File: src/rtl/cnn_pkg.sv
// Shared constants for the CNN pipeline stages: DRAM region bases, packed
// feature-map address layout, and the max_pool one-hot state encoding.
package cnn_pkg;

  localparam int PARAM_BASE = 0;
  localparam int FMAP_BASE  = 131072;
  localparam int POOL_BASE  = 196608;
  localparam int NUM_PARAM  = 3;

  localparam int D_W     = 4;
  localparam int Y_W     = 5;
  localparam int X_W     = 5;
  localparam int PKT_AW  = 4 + D_W + Y_W + X_W;

  localparam int I_IDLE  = 0;
  localparam int I_LD    = 1;
  localparam int I_EVAL  = 2;
  localparam int I_FLUSH = 3;
  localparam int I_DONE  = 4;
  localparam int NST     = 5;

  localparam logic [NST-1:0] ST_IDLE  = NST'(1) << I_IDLE;
  localparam logic [NST-1:0] ST_LD    = NST'(1) << I_LD;
  localparam logic [NST-1:0] ST_EVAL  = NST'(1) << I_EVAL;
  localparam logic [NST-1:0] ST_FLUSH = NST'(1) << I_FLUSH;
  localparam logic [NST-1:0] ST_DONE  = NST'(1) << I_DONE;

  // Region base plus the packed {pad, d, y, x} offset shared by all layers.
  function automatic logic [PKT_AW-1:0] pack_addr(
    input int             base,
    input logic [D_W-1:0] d,
    input logic [Y_W-1:0] y,
    input logic [X_W-1:0] x
  );
    return PKT_AW'(base) + {4'd0, d, y, x};
  endfunction

endpackage

File: src/rtl/max_pool_if.sv
// DRAM port bundle between max_pool (master) and the memory (slave).
interface max_pool_if #(
  parameter int DW = 32,
  parameter int AW = 18
);
  logic          dram_valid;
  logic [DW-1:0] data_in;
  logic [DW-1:0] data_out;
  logic [AW-1:0] addr_in;
  logic [AW-1:0] addr_out;
  logic          dram_en_rd;
  logic          dram_en_wr;

  modport master (
    input  dram_valid, data_in,
    output data_out, addr_in, addr_out, dram_en_rd, dram_en_wr
  );

  modport slave (
    output dram_valid, data_in,
    input  data_out, addr_in, addr_out, dram_en_rd, dram_en_wr
  );
endinterface

File: src/rtl/pool_acc.sv
// Signed running max over the four quadrant reads of one output pixel;
// the final max is registered out one cycle after the q=3 datum.
module pool_acc #(
  parameter int DATA_WIDTH = 32
) (
  input  logic                  clk,
  input  logic                  srst,
  input  logic                  i_vld,
  input  logic [1:0]            i_q,
  input  logic [DATA_WIDTH-1:0] i_dat,
  output logic                  o_vld,
  output logic [DATA_WIDTH-1:0] o_dat
);

  logic signed [DATA_WIDTH-1:0] r_acc;
  logic signed [DATA_WIDTH-1:0] w_max;
  logic                         r_vld;
  logic [DATA_WIDTH-1:0]        r_dat;

  always_comb begin
    w_max = r_acc;
    if (i_q == 2'd0 || $signed(i_dat) > r_acc) w_max = $signed(i_dat);
  end

  always_ff @(posedge clk) begin
    if (srst) begin
      r_acc <= '0;
      r_vld <= 1'b0;
      r_dat <= '0;
    end else begin
      r_vld <= i_vld && (i_q == 2'd3);
      if (i_vld) r_acc <= w_max;
      if (i_vld && i_q == 2'd3) r_dat <= w_max;
    end
  end

  assign o_vld = r_vld;
  assign o_dat = r_dat;

endmodule

File: src/rtl/max_pool.sv
// 2x2 stride-2 max-pool of a packed DRAM feature map, one layer per enable.
// One read per cycle in EVAL; each pooled write lands 5 cycles after its q=0 read.
module max_pool
  import cnn_pkg::*;
#(
  parameter int DATA_WIDTH = 32,
  parameter int ADDR_WIDTH = 18
) (
  input  logic       clk,
  input  logic       srst,
  input  logic       enable,
  output logic       done,
  max_pool_if.master dram
);

  logic [NST-1:0]        r_state, w_next;
  logic [1:0]            r_lp;
  logic                  r_fl;
  logic [5:0]            r_w, r_h, r_dn;
  logic [1:0]            r_q;
  logic [X_W-1:0]        r_ox;
  logic [Y_W-1:0]        r_oy;
  logic [5:0]            r_d;
  logic                  r_dvld;
  logic [1:0]            r_dq;
  logic [ADDR_WIDTH-1:0] r_wa, r_addr_out;

  logic [4:0]            w_ow, w_oh;
  logic                  w_empty, w_ox_last, w_oy_last, w_px_last, w_rd_last;
  logic [X_W-1:0]        w_x;
  logic [Y_W-1:0]        w_y;
  logic [ADDR_WIDTH-1:0] w_raddr, w_waddr;
  logic                  w_acc_vld;
  logic [DATA_WIDTH-1:0] w_acc_dat;
  logic                  w_unused;

  assign w_unused  = dram.dram_valid;
  assign w_ow      = r_w[5:1];
  assign w_oh      = r_h[5:1];
  // D is still on the read bus during the last LD_PARAM cycle.
  assign w_empty   = (w_ow == 5'd0) || (w_oh == 5'd0) || (dram.data_in[5:0] == 6'd0);
  assign w_ox_last = (r_ox == w_ow - 5'd1);
  assign w_oy_last = (r_oy == w_oh - 5'd1);
  assign w_px_last = w_ox_last && w_oy_last && (r_d == r_dn - 6'd1);
  assign w_rd_last = r_state[I_EVAL] && (r_q == 2'd3) && w_px_last;
  assign w_x       = {r_ox[X_W-2:0], r_q[0]};
  assign w_y       = {r_oy[Y_W-2:0], r_q[1]};
  assign w_raddr   = ADDR_WIDTH'(pack_addr(FMAP_BASE, r_d[D_W-1:0], w_y, w_x));
  assign w_waddr   = ADDR_WIDTH'(pack_addr(POOL_BASE, r_d[D_W-1:0], r_oy, r_ox));

  always_ff @(posedge clk) begin
    if (srst) r_state <= ST_IDLE;
    else      r_state <= w_next;
  end

  always_comb begin
    w_next = r_state;
    if (r_state[I_IDLE]) begin
      if (enable) w_next = ST_LD;
    end else if (r_state[I_LD]) begin
      if (r_lp == 2'(NUM_PARAM)) w_next = w_empty ? ST_DONE : ST_EVAL;
    end else if (r_state[I_EVAL]) begin
      if (w_rd_last) w_next = ST_FLUSH;
    end else if (r_state[I_FLUSH]) begin
      if (r_fl) w_next = ST_DONE;
    end else begin
      w_next = ST_IDLE;
    end
  end

  always_comb begin
    dram.dram_en_rd = 1'b0;
    dram.addr_in    = '0;
    done            = r_state[I_DONE];
    if (r_state[I_LD]) begin
      dram.dram_en_rd = 1'b1;
      if (r_lp < 2'(NUM_PARAM)) dram.addr_in = ADDR_WIDTH'(PARAM_BASE) + ADDR_WIDTH'(r_lp);
    end else if (r_state[I_EVAL]) begin
      dram.dram_en_rd = 1'b1;
      dram.addr_in    = w_raddr;
    end
  end

  always_ff @(posedge clk) begin
    if (srst) begin
      r_lp       <= '0;
      r_fl       <= 1'b0;
      r_w        <= '0;
      r_h        <= '0;
      r_dn       <= '0;
      r_q        <= '0;
      r_ox       <= '0;
      r_oy       <= '0;
      r_d        <= '0;
      r_dvld     <= 1'b0;
      r_dq       <= '0;
      r_wa       <= '0;
      r_addr_out <= '0;
    end else begin
      if (r_state[I_IDLE]) begin
        r_lp <= '0;
        r_fl <= 1'b0;
        r_q  <= '0;
        r_ox <= '0;
        r_oy <= '0;
        r_d  <= '0;
      end
      // Word k arrives one cycle after address k, i.e. at r_lp == k+1.
      if (r_state[I_LD]) begin
        r_lp <= r_lp + 2'd1;
        case (r_lp)
          2'd1:    r_w  <= dram.data_in[5:0];
          2'd2:    r_h  <= dram.data_in[5:0];
          2'd3:    r_dn <= dram.data_in[5:0];
          default: ;
        endcase
      end
      if (r_state[I_EVAL]) begin
        r_q <= r_q + 2'd1;
        if (r_q == 2'd3) begin
          r_wa <= w_waddr;
          if (w_ox_last) begin
            r_ox <= '0;
            if (w_oy_last) begin
              r_oy <= '0;
              r_d  <= r_d + 6'd1;
            end else begin
              r_oy <= r_oy + 5'd1;
            end
          end else begin
            r_ox <= r_ox + 5'd1;
          end
        end
      end
      if (r_state[I_FLUSH]) r_fl <= 1'b1;
      r_dvld <= r_state[I_EVAL];
      r_dq   <= r_q;
      if (r_dvld && r_dq == 2'd3) r_addr_out <= r_wa;
    end
  end

  pool_acc #(.DATA_WIDTH(DATA_WIDTH)) u_acc (
    .clk   (clk),
    .srst  (srst),
    .i_vld (r_dvld),
    .i_q   (r_dq),
    .i_dat (dram.data_in),
    .o_vld (w_acc_vld),
    .o_dat (w_acc_dat)
  );

  assign dram.dram_en_wr = w_acc_vld;
  assign dram.data_out   = w_acc_dat;
  assign dram.addr_out   = r_addr_out;

endmodule

File: src/flat_wrapper.sv
// flat-port wrapper written by rule: the top's interface ports become plain ports
module max_pool_flat import cnn_pkg::*;
#(
  parameter int DATA_WIDTH = 32,
  parameter int ADDR_WIDTH = 18
)
  (clk, srst, enable, done, dram_dram_valid, dram_data_in, dram_data_out, dram_addr_in, dram_addr_out, dram_dram_en_rd, dram_dram_en_wr);
  max_pool_if #(.DW((32)), .AW((18))) dram_i ();
  input  logic clk;
  input  logic srst;
  input  logic enable;
  output logic done;
  input wire logic [$bits(dram_i.dram_valid)-1:0] dram_dram_valid;
  input wire logic [$bits(dram_i.data_in)-1:0] dram_data_in;
  output wire logic [$bits(dram_i.data_out)-1:0] dram_data_out;
  output wire logic [$bits(dram_i.addr_in)-1:0] dram_addr_in;
  output wire logic [$bits(dram_i.addr_out)-1:0] dram_addr_out;
  output wire logic [$bits(dram_i.dram_en_rd)-1:0] dram_dram_en_rd;
  output wire logic [$bits(dram_i.dram_en_wr)-1:0] dram_dram_en_wr;
  assign dram_i.dram_valid = dram_dram_valid;
  assign dram_i.data_in = dram_data_in;
  assign dram_data_out = dram_i.data_out;
  assign dram_addr_in = dram_i.addr_in;
  assign dram_addr_out = dram_i.addr_out;
  assign dram_dram_en_rd = dram_i.dram_en_rd;
  assign dram_dram_en_wr = dram_i.dram_en_wr;
  max_pool #(.DATA_WIDTH(DATA_WIDTH), .ADDR_WIDTH(ADDR_WIDTH)) u_core (.clk(clk), .srst(srst), .enable(enable), .done(done), .dram(dram_i));
endmodule
File: config.mk
export PLATFORM = asap7
export DESIGN_NAME = max_pool_flat
export DESIGN_NICKNAME = d
export VERILOG_FILES = /design/src/rtl/cnn_pkg.sv /design/src/rtl/max_pool_if.sv /design/src/rtl/pool_acc.sv /design/src/rtl/max_pool.sv /design/src/flat_wrapper.sv
export SDC_FILE = /design/constraint.sdc
export NUM_CORES = 1
export LEC_CHECK = 0
export ABC_AREA = 1
export BUFFER_PORTS_ARGS = -buffer_cell BUFx2_ASAP7_75t_R
export CORE_MARGIN = 1
export CORE_UTILIZATION = 55
export CORNER = WC
export DETAILED_ROUTE_END_ITERATION = 7
export GPL_ROUTABILITY_DRIVEN = 0
export HOLD_SLACK_MARGIN = 15.0
export MAX_ROUTING_LAYER = M5
export PLACE_DENSITY = 0.84
export SYNTH_ARGS = -nofsm -noshare
export SYNTH_HDL_FRONTEND = slang
export SYNTH_SLANG_ARGS = --single-unit
File: constraint.sdc
# times in ps, capacitances in fF
create_clock -name clk -period 580 [get_ports clk]
set_input_delay 0 -clock clk [delete_from_list [all_inputs] [get_ports clk]]
set_output_delay 0 -clock clk [all_outputs]
set_load 2 [all_outputs]
Yosys cells after proc, flatten, opt, wreduce, memory -nomap -nowiden
Index checks and enable logic that the tools add are counted.
{"block": "word_totals", "ff_bits": 148, "latch_bits": 0, "ram_bits": 0, "rom_bits": 0, "memories": 0}
{"block": "op_classes", "add_sub_neg": 10, "multipliers": 0, "div_mod_pow": 0, "n_lt_le_gt_ge": 2, "n_eq_ne": 12, "shifts": 0, "n_mux": 34, "bitwise_logic": 0, "n_reduce_logical": 22}
{"cell": "two-way mux 5 bit", "n": 18}
{"cell": "two-way mux 18 bit", "n": 2}
{"cell": "greater-than comparator 32 bit", "n": 1}
{"cell": "two-way mux 32 bit", "n": 1}
{"cell": "two-way mux 6 bit", "n": 5}
{"cell": "adder 17 x 15 -> 18 bit (first input constant)", "n": 1}
{"cell": "adder 18 x 14 -> 18 bit (first input constant)", "n": 1}
{"cell": "adder 5 x 1 -> 5 bit (second input constant)", "n": 2}
{"cell": "equality test 5 bit", "n": 2}
{"cell": "zero test 5 bit", "n": 2}
{"cell": "AND reduction 2 bit", "n": 5}
{"cell": "subtractor 5 x 1 -> 5 bit (second input constant)", "n": 2}
{"cell": "equality test 2 bit (second input constant)", "n": 4}
{"cell": "two-way mux 2 bit", "n": 4}
{"cell": "adder 6 x 1 -> 6 bit (second input constant)", "n": 1}
{"cell": "equality test 6 bit", "n": 1}
{"cell": "zero test 6 bit", "n": 1}
{"cell": "nonzero test 2 bit", "n": 3}
{"cell": "subtractor 6 x 1 -> 6 bit (second input constant)", "n": 1}
{"cell": "logical AND 1 bit", "n": 5}
{"cell": "!= test 5 bit (second input constant)", "n": 1}
{"cell": "adder 2 x 1 -> 2 bit (second input constant)", "n": 2}
{"cell": "two-way mux 1 bit", "n": 4}
{"cell": "!= test 4 bit (second input constant)", "n": 1}
{"cell": "8 further kinds", "n": 10}

Depth between registers and ports, before layout
Gate-level depths: netlist (run 1).
{"block": "depth", "ltp_word": 9, "mapped_depth": 14, "ltp_nobuf": 12}

Cells and area by module
A second synthesis (run 1) with hierarchy kept.
{"block": "hier_totals", "hier_cells": 1118, "hier_area_um2": 136.513}
{"mod": "pool_acc", "instances": 1, "cells_each": 586, "area_each_um2": 72.754, "seq_area_each_um2": 18.954}
{"mod": "max_pool", "instances": 1, "cells_each": 532, "area_each_um2": 63.758, "seq_area_each_um2": 21.870}

Worst setup path after synthesis (run 1)
OpenSTA, ideal clock, no wires.
{"block": "synth_timing", "path_type": "reg-to-reg", "startpoint": "reg u_core.u_acc.r_acc[30]", "endpoint": "reg u_core.u_acc.r_dat[31] (netlist: u_core.u_acc.o_dat[31])", "setup_ps": 29.9, "arrival_time_ps": 490.6, "required_time_ps": 550.1, "setup_slack_ps": 59.4, "stages_incl_launch_ff": 13, "path_buffers": 1, "synth_period_minus_slack_ps": 520.6, "path_cell_list": "DFFHQNx1 > XNOR2x2 > NOR2x2 > NAND2x2 > NOR2x2 > AND2x4 > OAI21x1 > AOI21x1 > OAI21x1 > BUFx6f > NAND3x1 > NAND2x1 > AOI21x1"}
{"block": "synth_between", "elab_chain_len": 3}
{"element": "from (decl)", "line_no": "pool_acc.sv:15", "rtl": "logic signed [DATA_WIDTH-1:0] r_acc;"}
{"element": "from (signal assigned)", "line_no": "pool_acc.sv:32", "rtl": "if (i_vld) r_acc <= w_max;"}
{"element": "greater-than comparator 32 bit", "line_no": "pool_acc.sv:22", "rtl": "if (i_q == 2'd0 || $signed(i_dat) > r_acc) w_max = $signed(i_dat);"}
{"element": "logical OR 1 bit", "line_no": "pool_acc.sv:22"}
{"element": "two-way mux 32 bit", "line_no": "pool_acc.sv:22"}
{"element": "to (signal assigned)", "line_no": "pool_acc.sv:33", "rtl": "if (i_vld && i_q == 2'd3) r_dat <= w_max;"}
{"element": "to (decl)", "line_no": "pool_acc.sv:18", "rtl": "logic [DATA_WIDTH-1:0] r_dat;"}
No other way between the ends.
A chain may end at the register's enable or synchronous reset.

Final worst setup path (run 1)
{"block": "layout_timing", "startpoint": "reg u_core.u_acc.r_acc[20]", "endpoint": "reg u_core.u_acc.r_dat[20] (netlist: u_core.u_acc.o_dat[20])"}
{"block": "layout_between", "elab_chain_len": 3}
{"element": "greater-than comparator 32 bit", "line_no": "pool_acc.sv:22"}
{"element": "logical OR 1 bit", "line_no": "pool_acc.sv:22"}
{"element": "two-way mux 32 bit *", "line_no": "pool_acc.sv:22"}
Mark *: on every way between the ends. The rest lies on a longest branch, timed or not.

==> results of run 1 <==
## sequential cells by signal, summed over array words and instances, names as in the netlist, 5 cells and up
signal,flops
u_core.r_h,5
u_core.dram.addr_out,15
u_core.r_d,6
u_core.u_acc.o_dat,32
u_core.r_wa,15
u_core.r_state,5
u_core.u_acc.r_acc,32
u_core.r_oy,5
u_core.r_w,5
u_core.r_dn,6
u_core.r_ox,5
## synthesized netlist by cell type (3+ instances only)
master / count
INVx1: 196
DFFHQNx1: 140
AOI21x1: 126
NAND2x1: 99
OA21x2: 96
OAI21x1: 64
BUFx2: 58
NOR2x1: 56
AO21x1: 49
XOR2x2: 35
AND3x1: 28
NAND3x2: 20
XNOR2x2: 20
AND2x2: 19
NAND3x1: 16
OR3x1: 15
NAND2x2: 10
BUFx3: 9
OA211x2: 9
AND4x1: 5
MAJx2: 4
NOR2x2: 4
OR4x1: 4
BUFx6f: 3
NOR3x1: 3
OR2x2: 3
## per-layer routing
| layer | part of all wire, % | routed length, um |
|---|---|---|
| M7 | 0 | 0 |
| M6 | 0 | 0 |
| M5 | 3.9 | 109 |
| M4 | 9.5 | 262 |
| M3 | 50 | 1390 |
| M2 | 36 | 1010 |
## worst max-delay path by stage
| stage | endpoint | depth (start not counted) | slack (ps) |
|---|---|---|---|
| after floorplan | u_core.u_acc.o_dat[31] | 12 | 59 |
| after global placement | u_core.u_acc.r_acc[26] | 12 | 46 |
| after detailed placement | u_core.u_acc.o_dat[20] | 12 | 35 |
| after CTS | u_core.u_acc.r_acc[5] | 13 | 25 |
| after global routing | u_core.u_acc.r_acc[5] | 13 | 4 |
| final | u_core.u_acc.o_dat[20] | 12 | 18 |
## through the flow
stage	setup WS [ps]	area, um2	util, %	total power [mW]
3_5_place_dp	35.0	143	59.4	0.289
4_1_cts	24.8	157	65.5	0.515
6_report	18.2	158	65.6	0.515
2_1_floorplan	59.4	135	-	0.280
3_3_place_gp	45.8	143	59.4	0.288
5_1_grt	3.66	158	65.6	0.526
## layout make-up
class                           count  share of cell area, %
Clock buffer                       17                   2.14
Clock inverter                     15                   2.26
Inverter                          197                   5.55
Multi-Input combinational cell    694                   50.2
Sequential cell                   140                   25.9
Tap cell                          114                   2.11
Tie cell                            5                  0.139
Timing Repair Buffer              250                   11.7
## critical path, delay by kind of cell (launching register included)
| family | cells | cell delay, ps |
|---|---|---|
| compound gates | 4 | 83 |
| xor+xnor | 1 | 73 |
| buf+inv | 1 | 65 |
| flops | 1 | 106 |
| simple gates | 6 | 190 |
## power groups by stage
stage	clock [mW]	combinational, mW	sequential (mW)
detailed placement	0	0.0534	0.235
CTS	0.224	0.0633	0.227
floorplan	0	0.0455	0.235
global route	0.232	0.0667	0.227
global placement	0	0.0529	0.235
finish	0.224	0.0640	0.227
## logic make-up after synthesis
kind of cell             count (synthesis)
AO/OA/AOI/OAI                          352
AND/OR/NAND/NOR                        283
buffers and inverters                  272
flip-flops                             140
XOR/XNOR                                55
adder cells (fa/ha/maj)                  4
other                                    1
## what timing repair did
item | 4_1_cts | 5_1_grt
resized for setup | 0 | 1
endpoints found under the setup margin | 0 | 2
endpoints found under the hold margin | 92 | 3
hold buffers | 107 | 3
==> summary.md, run 1 <==
| Metric | Value |
|---|---|
| Final HPWL DP | `1840 um` |
| Hold Path Sink | `u_core.r_d[0]` |
| Critical Path Start Type | `register` |
| CTS Root Cell | `BUFx4` |
| First-pass iteration count of the detailed router | `4` |
| Cell area power density | `3270 nW/um2` |
| Sequential share of the synthesized area | `30.3%` |
| First-pass GRT wire length | `4420 um` |
| Net Sw Power | `149 uW` |
| Post-synthesis simple-gate area fraction | `23.1%` |
| CTS buffer count | `17` |
| IO buf count | `100` |
| Postcts setup bufs | `0` |
| Synthesized area | `135 um2` |
| Post-Synthesis Cells | `1107` |
| Ys flop type | `DFFHQNx1` |
| Switching Fraction | `29.0%` |
| Tcrit/Tclk final | `96.9%` |
| Area share of fa/ha/maj cells after synthesis | `0.389%` |
| Most frequent cells in the layout | `BUFx2 (242), INVx1 (192), DFFHQNx1 (138), AOI21x1 (126), NAND2x1 (99)` |
| M4 usage | `2.65%` |
| Io pins | `107` |
| Fmax | `1780 MHz` |
| NumNets Final | `1341` |
| Combinational share of power | `12.4%` |
| Relative slew margins | `17.1%` |
| CP max stage delay | `106 ps` |
| Residual antenna-violating net count after detailed routing | `0` |
| Status | `finished, final reports clean` |
| Finished Layout Cells | `1432` |
| ANT cells | `0` |
| Fraction of registers with async set/reset | `0%` |
| Leakage power | `2050 nW` |
| Synth top area cells | `DFFHQNx1 (30%), AOI21x1 (11%), OA21x2 (7.3%), NAND2x1 (6.4%), INVx1 (6.4%)` |
| M2 GRT Util | `24.4%` |
| Largest family of logic cells by synthesized area | `compound AO/OA/AOI/OAI gates` |
| Synth warnings | `1` |
| Area Growth Syn to Fin | `16.8%` |
| CTS Buffer Depth | `2` |
| Total Wirelength | `2770 um` |
| RR Endpoint | `u_core.u_acc.o_dat[20]` |
| Fillers | `1098` |
| Critical path, cell by cell | `XNOR2x2, NOR2x1, NAND2x2, NOR2x1, AND2x4, OAI21x1, AOI21x1, OAI21x1, BUFx6f, NAND3x1, NAND2x1, AOI21x1` |
| Crit path DAT | `658 ps` |
| Clock skew | `11.0 ps` |
| Worst skew pair latency | `128 ps` |
| Synth cell types | `38` |
| Clock power frac | `43.4%` |
| GR peak layer | `M2` |
| Hold Crit Class | `input pin to register` |
| Syn Area/Cell | `0.122 um2` |
| Grt total ovfl | `0` |
| Die width | `17.7 um` |
| H-tree Lvls | `4` |
| Peak VDD IR | `0.00166 V` |
| Yosys reg bits | `140` |
| GRT Total Usage | `14.3%` |
| Clk sinks | `140` |
| Cell taking the most area after synthesis | `DFFHQNx1` |
| Vias | `9821` |
| Compound-cell area share of the yosys netlist | `28.6%` |
| M3 Track Usage GR | `22.8%` |
| Maximum number of pins on one net before global-route repair | `49` |
| Die area | `312 um2` |
| FF/Latch Area | `40.9 um2` |
| Placed cell count | `1290` |
| Most common cell after layout, fill and taps aside | `BUFx2` |
| Via-to-Cell Ratio | `6.86` |
| Cell at the slowest stage of the critical path | `DFFHQNx1` |
| Clock-pin slew on the worst setup and hold paths | `27 ps` |
| Crit Path Category | `register to register` |
| Setup crit end kind | `register` |
| MaxCap Viol Count | `0` |
| Worst-margin pin slew | `265 ps` |
| Hold slack | `17.7 ps` |
| DR WL/cell | `1.93 um` |
| Area of the multi-input gates | `79.1 um2` |
| Iteration-0 DRC Markers | `124` |
| Worst Path Required | `677 ps` |
| Synth top area share | `30.3%` |
| Period minus WS final | `562 ps` |
| Final Setup Violations | `0` |
| Residual DRC | `0` |
| Final hold violation count | `0` |
| Ratio of cells with drive above 1 in the final layout | `38.8%` |
| Setup TNS | `0 ps` |
| RSZ-0062 raised after global routing | `no` |
| FF-to-FF Start | `u_core.u_acc.r_acc[20]` |
| Pins over their slew limit | `0` |
| Crit path from | `u_core.u_acc.r_acc[20]` |
| CTS tree | `done` |
| Int Pwr | `364 uW` |
| Hold path depth | `4` |
| Num rows | `57` |
| Area of the core | `240 um2` |
| Setup slack, reg-to-reg | `18 ps` |
| Maximum fanout along the worst path | `23` |
| Starting Density | `56.2%` |
| Post-synthesis xor/xnor area fraction | `6.54%` |
| Min-delay src | `srst` |
| R2r worst-path depth | `12` |
| Die Height | `17.7 um` |
| Vias in the first global route | `9303` |
| Flop pwr share | `44.1%` |
(Power assumes the default switching activity.)
==> run 2: changes to the inputs <==
Settings changed: PLACE_DENSITY 0.84 to 0.87.
==> run 2 against run 1 <==
  * Wire length up 3.0%
  * Critical path depth up 2
  * Combinational power up 2%
  * Global-route usage up 0.36 points
  * Register-to-register slack worse by 4 ps
  * Core utilization up 0.80 points
  * Critical endpoint is now u_core.u_acc.r_acc[19]
  * Largest power group is now the clock network
==> summary.md, run 2 (synthesis results as in run 1) <==
| Metric | Value |
|---|---|
| Leakage power | `2080 nW (was 2050 nW)` |
| Maximum number of pins on one net before global-route repair | `49 (unchanged)` |
| Most common cell after layout, fill and taps aside | `BUFx2 (unchanged)` |
| DR WL/cell | `1.97 um (was 1.93 um)` |
| CTS buffer count | `17 (unchanged)` |
| Setup slack, reg-to-reg | `15 ps (was 18 ps)` |
| Ratio of cells with drive above 1 in the final layout | `39.3% (was 38.8%)` |
| First-pass iteration count of the detailed router | `4 (unchanged)` |
| M2 GRT Util | `24.8% (was 24.4%)` |
| M4 wire length | `271 um (was 262 um)` |
| MaxCap Viol Count | `0 (unchanged)` |
| Tcrit/Tclk final | `97.5% (was 96.9%)` |
| NumNets Final | `1352 (was 1341)` |
| Peak VDD IR | `0.00224 V (was 0.00166 V)` |
| Clock-pin slew on the worst setup and hold paths | `28 ps (was 27 ps)` |
| M2 WL | `994 um (was 1010 um)` |
| Residual antenna-violating net count after detailed routing | `0 (unchanged)` |
| ANT cells | `0 (unchanged)` |
| Final hold violation count | `0 (unchanged)` |
| DP Area | `143 um2 (about the same)` |
| Worst skew pair latency | `127 ps (was 128 ps)` |
| Critical path, cell by cell | `BUFx2, NOR2x1, OAI21x1, INVx1, OAI21x1, INVx1, OAI21x1, OAI21x1, AOI21x1, OAI21x1, BUFx6f, NAND3x1, NAND2x1, AOI21x1 (was XNOR2x2, NOR2x1, NAND2x2, NOR2x1, AND2x4, OAI21x1, AOI21x1, OAI21x1, BUFx6f, NAND3x1, NAND2x1, AOI21x1)` |
| Iteration-0 DRC Markers | `203 (was 124)` |
| CTS Buffer Depth | `2 (unchanged)` |
| Die area | `312 um2 (unchanged)` |
| CTS tree | `done (unchanged)` |
| Delay-heaviest family, CP | `compound AO/OA/AOI/OAI gates (was simple AND/OR/NAND/NOR gates)` |
| First-pass GRT wire length | `4540 um (was 4420 um)` |
| Crit Path Category | `register to register (unchanged)` |
| Crit path DAT | `664 ps (was 658 ps)` |
| Num rows | `57 (unchanged)` |
| M4 usage | `2.48% (was 2.65%)` |
| Post-route cell area | `160 um2 (was 158 um2)` |
| DR WL M3 | `1480 um (was 1390 um)` |
| Area Growth Syn to Fin | `18.3% (was 16.8%)` |
| Grt total ovfl | `0 (unchanged)` |
| Vias in the first global route | `9526 (was 9303)` |
| Cell area power density | `3320 nW/um2 (was 3270 nW/um2)` |
| GRT Total Usage | `14.6% (was 14.3%)` |
| Setup TNS | `0 ps (unchanged)` |
| Maximum fanout along the worst path | `12 (was 23)` |
| Worst-margin pin slew | `271 ps (was 265 ps)` |
| Via-to-Cell Ratio | `6.91 (was 6.86)` |
| Critical Path Start Type | `register (unchanged)` |
| M3 Track Usage GR | `24.3% (was 22.8%)` |
| Final Setup Violations | `0 (unchanged)` |
| Pins over their slew limit | `0 (unchanged)` |
| Die width | `17.7 um (unchanged)` |
| WP buf/inv | `4 (was 1)` |
| Crit path top cell by count | `OAI21x1` |
| Final HPWL DP | `1830 um (was 1840 um)` |
| CTS Root Cell | `BUFx4 (unchanged)` |
| Most frequent cells in the layout | `BUFx2 (251), INVx1 (192), DFFHQNx1 (138), AOI21x1 (126), NAND2x1 (99) (was BUFx2 (242), INVx1 (192), DFFHQNx1 (138), AOI21x1 (126), NAND2x1 (99))` |
| PnR worst setup slack | `14.6 ps (was 18.2 ps)` |
| Worst Path Required | `678 ps (was 677 ps)` |
| FF-to-FF Start | `u_core.u_acc.r_acc[10] (was u_core.u_acc.r_acc[20])` |
| Fmax | `1770 MHz (was 1780 MHz)` |
| Cell at the slowest stage of the critical path | `DFFHQNx1 (unchanged)` |
| Period minus WS final | `565 ps (was 562 ps)` |
| Min-delay src | `dram_data_in[26] (was srst)` |
| Io pins | `107 (unchanged)` |
| RSZ-0062 raised after global routing | `no (unchanged)` |
| Starting Density | `56.2% (unchanged)` |
| Area of the core | `240 um2 (unchanged)` |
| Vias | `9973 (was 9821)` |
| CP max stage delay | `95 ps (was 106 ps)` |
| Hold Crit Class | `input pin to register (unchanged)` |
| PnR Total Power | `530 uW (was 515 uW)` |
| GR peak layer | `M2 (unchanged)` |
| Fillers | `1024 (was 1098)` |
| Relative slew margins | `15.3% (was 17.1%)` |
| Setup crit end kind | `register (unchanged)` |
| Residual DRC | `0 (unchanged)` |
| Status | `finished, final reports clean (unchanged)` |
| Die Height | `17.7 um (unchanged)` |
| Crit path from | `u_core.u_acc.r_acc[10] (was u_core.u_acc.r_acc[20])` |
| H-tree Lvls | `4 (unchanged)` |
| Hold slack | `20.5 ps (was 17.7 ps)` |
| Clk sinks | `140 (unchanged)` |
| Clock skew | `9.20 ps (was 11.0 ps)` |
| Total Wirelength | `2850 um (was 2770 um)` |
| IO buf count | `100 (unchanged)` |
| DP Worst Slack | `48.8 ps (was 35.0 ps)` |
run 2: metal layers:
metal	vias to the layer above	share of wire, %
M1	3930	-
M2	5334	35
M3	592	52
M4	117	9.5
M5	0	3.5
M6	0	0
M7	-	0
run 2: layout make-up:
cell class	instances	area [um2]	share of cell area (%)
flip-flops and latches	140	40.9	25.6
multi-input cells	694	79.1	49.6
tie cells	5	0.219	0.137
clock inverters	15	4.48	2.80
repair buffers	261	19.5	12.2
well taps	114	3.32	2.08
clock buffers	17	3.37	2.11
inverters	197	8.75	5.48
run 2: worst paths after layout:
check | endpoint | cells past startpoint
hold / removal | u_core.u_acc.r_acc[26] | 8
hold reg to reg | u_core.r_h[4] | 1
setup / recovery | u_core.u_acc.r_acc[19] | 14
setup reg to reg | u_core.u_acc.r_acc[19] | 14
run 2: what timing repair did:
action,CTS,global route
endpoints found under the hold margin,101,0
hold buffers,114,0
gates resized for setup,0,1
setup buffers,0,2
setup endpoints to repair,0,1
run 2: worst register-to-register path, stage by stage (launching register included):
cell	delay, ps
DFFHQNx1	95
BUFx2	52
NOR2x1	31
OAI21x1	28
INVx1	25
OAI21x1	19
INVx1	22
OAI21x1	26
OAI21x1	21
AOI21x1	21
OAI21x1	42
BUFx6f	59
NAND3x1	40
NAND2x1	33
AOI21x1	23
run 2: power by group:
group / internal (mW) / total [mW] / switching, mW
clock: 0.116 / 0.237 / 0.122
combinational: 0.0266 / 0.0655 / 0.0373
sequential: 0.226 / 0.227 / 0.000640
total: 0.368 / 0.530 / 0.160
run 2: through the flow:
stage,util [%],instances
2_1_floorplan,-,1111
3_3_place_gp,59.6,1295
3_5_place_dp,59.6,1295
4_1_cts,66.4,1441
5_1_grt,66.4,1443
6_report,66.4,1443
==> run 3: changes to the inputs <==
--- a/config.mk
+++ b/config.mk
@@ -18,3 +18,5 @@
 export SYNTH_ARGS = -nofsm -noshare
 export SYNTH_HDL_FRONTEND = slang
+export SYNTH_HIERARCHICAL = 1
+export SYNTH_MINIMUM_KEEP_SIZE = 0
 export SYNTH_SLANG_ARGS = --single-unit
==> constraint.sdc (replaced) <==
# times in ps, capacitances in fF
create_clock -name clk -period 580 [get_ports clk]
set_input_delay 0 -clock clk [delete_from_list [all_inputs] [get_ports clk]]
set_output_delay 0 -clock clk [all_outputs]
set_load 5 [all_outputs]
==> run 3 against run 2 <==
  * Power rose by 19%
  * Largest power group unchanged
  * First-iteration DRC count fell by 17%
  * Clock power rose by 11%
==> summary.md, run 3 <==
| Metric | Value |
|---|---|
| Via-to-Cell Ratio | `6.94 (was 6.91)` |
| ANT cells | `0 (unchanged)` |
| Peak VDD IR | `0.00192 V (was 0.00224 V)` |
| Most common cell after layout, fill and taps aside | `BUFx2 (unchanged)` |
| Setup TNS | `0 ps (unchanged)` |
| Maximum fanout along the worst path | `8 (was 12)` |
| IO buf count | `100 (unchanged)` |
| Fmax | `1810 MHz (was 1770 MHz)` |
| Pins over their slew limit | `0 (unchanged)` |
| Final hold violation count | `0 (unchanged)` |
| Hold slack | `19.5 ps (was 20.5 ps)` |
| Worst skew pair latency | `126 ps (was 127 ps)` |
| Relative slew margins | `16.2% (was 15.3%)` |
| Flop pwr share | `38.3% (was 42.8%)` |
| Leakage power | `2050 nW (was 2080 nW)` |
| Combinational share of power | `20.1% (was 12.4%)` |
| Fraction of registers with async set/reset | `0% (unchanged)` |
| Die Height | `17.8 um (was 17.7 um)` |
| Final Setup Violations | `0 (unchanged)` |
| CTS Root Cell | `BUFx4 (unchanged)` |
| Die width | `17.8 um (was 17.7 um)` |
| Sequential share of the synthesized area | `29.9% (was 30.3%)` |
| Tcrit/Tclk final | `95.1% (was 97.5%)` |
| Post-Synthesis Cells | `1118 (was 1107)` |
| Area of the core | `246 um2 (was 240 um2)` |
| CTS tree | `done (unchanged)` |
| Syn Area/Cell | `0.122 um2 (about the same)` |
| Starting Density | `55.5% (was 56.2%)` |
| Hold Buf Count CTS | `113 (was 114)` |
| First-pass iteration count of the detailed router | `4 (unchanged)` |
| Ys flop type | `DFFHQNx1 (unchanged)` |
| Synth cell types | `39 (was 38)` |
| DR WL/cell | `1.91 um (was 1.97 um)` |
| Synth warnings | `34 (was 1)` |
| DP Worst Slack | `43.7 ps (was 48.8 ps)` |
| Total Wirelength | `2730 um (was 2850 um)` |
| Crit Path Category | `register to register (unchanged)` |
| Cell taking the most area after synthesis | `DFFHQNx1 (unchanged)` |
| Residual DRC | `0 (unchanged)` |
| Net Sw Power | `180 uW (was 160 uW)` |
| Synth top area share | `29.9% (was 30.3%)` |
| Vias | `9928 (was 9973)` |
| CTS Buffer Depth | `2 (unchanged)` |
| Ratio of cells with drive above 1 in the final layout | `37.7% (was 39.3%)` |
| H-tree Lvls | `4 (unchanged)` |
| Iteration-0 DRC Markers | `168 (was 203)` |
| Grt total ovfl | `0 (unchanged)` |
| PnR worst setup slack | `28.4 ps (was 14.6 ps)` |
| Die area | `315 um2 (was 312 um2)` |
| Area Growth Syn to Fin | `15.2% (was 18.3%)` |
| Final HPWL DP | `1810 um (was 1830 um)` |
| First-pass GRT wire length | `4450 um (was 4540 um)` |
| Most frequent cells in the layout | `BUFx2 (241), INVx1 (164), DFFHQNx1 (140), NAND2x1 (122), AOI21x1 (105) (was BUFx2 (251), INVx1 (192), DFFHQNx1 (138), AOI21x1 (126), NAND2x1 (99))` |
| Most frequent cell after synthesis | `INVx1 (unchanged)` |
| Postcts setup bufs | `0 (unchanged)` |
| Switching Fraction | `28.5% (was 30.1%)` |
| CTS buffer count | `17 (unchanged)` |
| NumNets Final | `1337 (was 1352)` |
| Worst Path Required | `676 ps (was 678 ps)` |
| Clk sinks | `140 (unchanged)` |
| Status | `finished, final reports clean (unchanged)` |
| Synthesized area | `137 um2 (was 135 um2)` |
| Yosys reg bits | `140 (unchanged)` |
| Worst-margin pin slew | `268 ps (was 271 ps)` |
| PnR Total Power | `630 uW (was 530 uW)` |
| Cell area power density | `4010 nW/um2 (was 3320 nW/um2)` |
| CTS resizes | `0 (unchanged)` |
| Residual antenna-violating net count after detailed routing | `0 (unchanged)` |
| Clock-pin slew on the worst setup and hold paths | `26 ps (was 28 ps)` |
| Clock power frac | `41.7% (was 44.8%)` |
| RSZ-0062 raised after global routing | `no (unchanged)` |
| Synth top area cells | `DFFHQNx1 (30%), AOI21x1 (9.0%), NAND2x1 (7.8%), OAI21x1 (6.0%), INVx1 (5.4%) (was DFFHQNx1 (30%), AOI21x1 (11%), OA21x2 (7.3%), NAND2x1 (6.4%), INVx1 (6.4%))` |
| MaxCap Viol Count | `0 (unchanged)` |
| Critical Path Start Type | `register (unchanged)` |
| Commonest cells in the netlist | `INVx1 (169), DFFHQNx1 (140), NAND2x1 (122) (was INVx1 (196), DFFHQNx1 (140), AOI21x1 (126))` |
| Hold Crit Class | `input pin to register (unchanged)` |
| Crit path DAT | `648 ps (was 664 ps)` |
| Num rows | `58 (was 57)` |
| Maximum number of pins on one net before global-route repair | `57 (was 49)` |
| Vias in the first global route | `9637 (was 9526)` |
| Int Pwr | `449 uW (was 368 uW)` |
| GRT Total Usage | `13.8% (was 14.6%)` |
| Clock skew | `9.12 ps (was 9.20 ps)` |
| Setup crit end kind | `register (unchanged)` |
| Io pins | `107 (unchanged)` |
| Period minus WS final | `552 ps (was 565 ps)` |
-- run 3: cell type report --
type	count	area, um2
clock buffer	25	5.57
clock inverter	7	0.685
fill	1133	88.8
inverter	174	7.84
multi-input combinational	714	80.4
sequential	140	40.8
tap	116	3.38
tie	5	0.219
timing repair buffer	249	18.4
-- run 3: critical path, cell delays in order, from the launching register on --
cell and delay [ps]:
DFFHQNx1 119, XNOR2x2 77, NOR2x1 33, AOI21x1 29, AOI21x1 26, OAI21x1 21
AOI21x1 22, OAI21x1 25, BUFx2 69, NAND3x1 38, NAND2x1 36, AOI21x1 24
-- run 3: final timing paths --
check             cells past startpoint                  start  slack (ps)                endpoint
setup reg to reg                     11  u_core/u_acc/r_acc[6]          28   u_core/u_acc/r_acc[3]
setup / recovery                     11  u_core/u_acc/r_acc[6]          28   u_core/u_acc/r_acc[3]
hold / removal                        8       dram_data_in[25]          19  u_core/u_acc/o_dat[25]
hold reg to reg                       1          u_core/r_q[1]          98          u_core/r_dq[1]
-- run 3: layer usage --
layer / vias up / global-route usage (%) / routed length, um
M4: 79 / 2.13 / 196
M6: 0 / - / 0
M1: 3922 / - / -
M5: 0 / 2.83 / 77
M7: - / - / 0
M3: 554 / 23.5 / 1460
M2: 5373 / 22.6 / 1000
-- run 3: metrics by stage --
step           area (um2)  util, %  std cells
2_1_floorplan         137        -       1122
5_1_grt               157     63.9       1430
3_3_place_gp          143     58.0       1285
3_5_place_dp          143     58.0       1285
6_report              157     63.9       1430
4_1_cts               157     63.9       1430
-- run 3: kinds of logic (layout without fill, tap and decap cells) --
| logic type | after synthesis | in the layout | synth area share (%) |
|---|---|---|---|
| fa+ha+maj | 1 | 1 | 0.0961 |
| buf+inv | 263 | 455 | 11.2 |
| other cells | 1 | 5 | 0.0320 |
| flops | 140 | 140 | 29.9 |
| simple gates | 331 | 331 | 26.8 |
| compound gates | 338 | 338 | 26.8 |
| xor+xnor | 44 | 44 | 5.19 |
-- run 3: power by group through the flow --
stage / registers, mW / clock network [mW] / logic, mW
floorplan: 0.249 / 0 / 0.101
global placement: 0.249 / 0 / 0.113
detailed placement: 0.249 / 0 / 0.115
CTS: 0.241 / 0.262 / 0.125
global route: 0.241 / 0.270 / 0.132
finish: 0.241 / 0.263 / 0.127
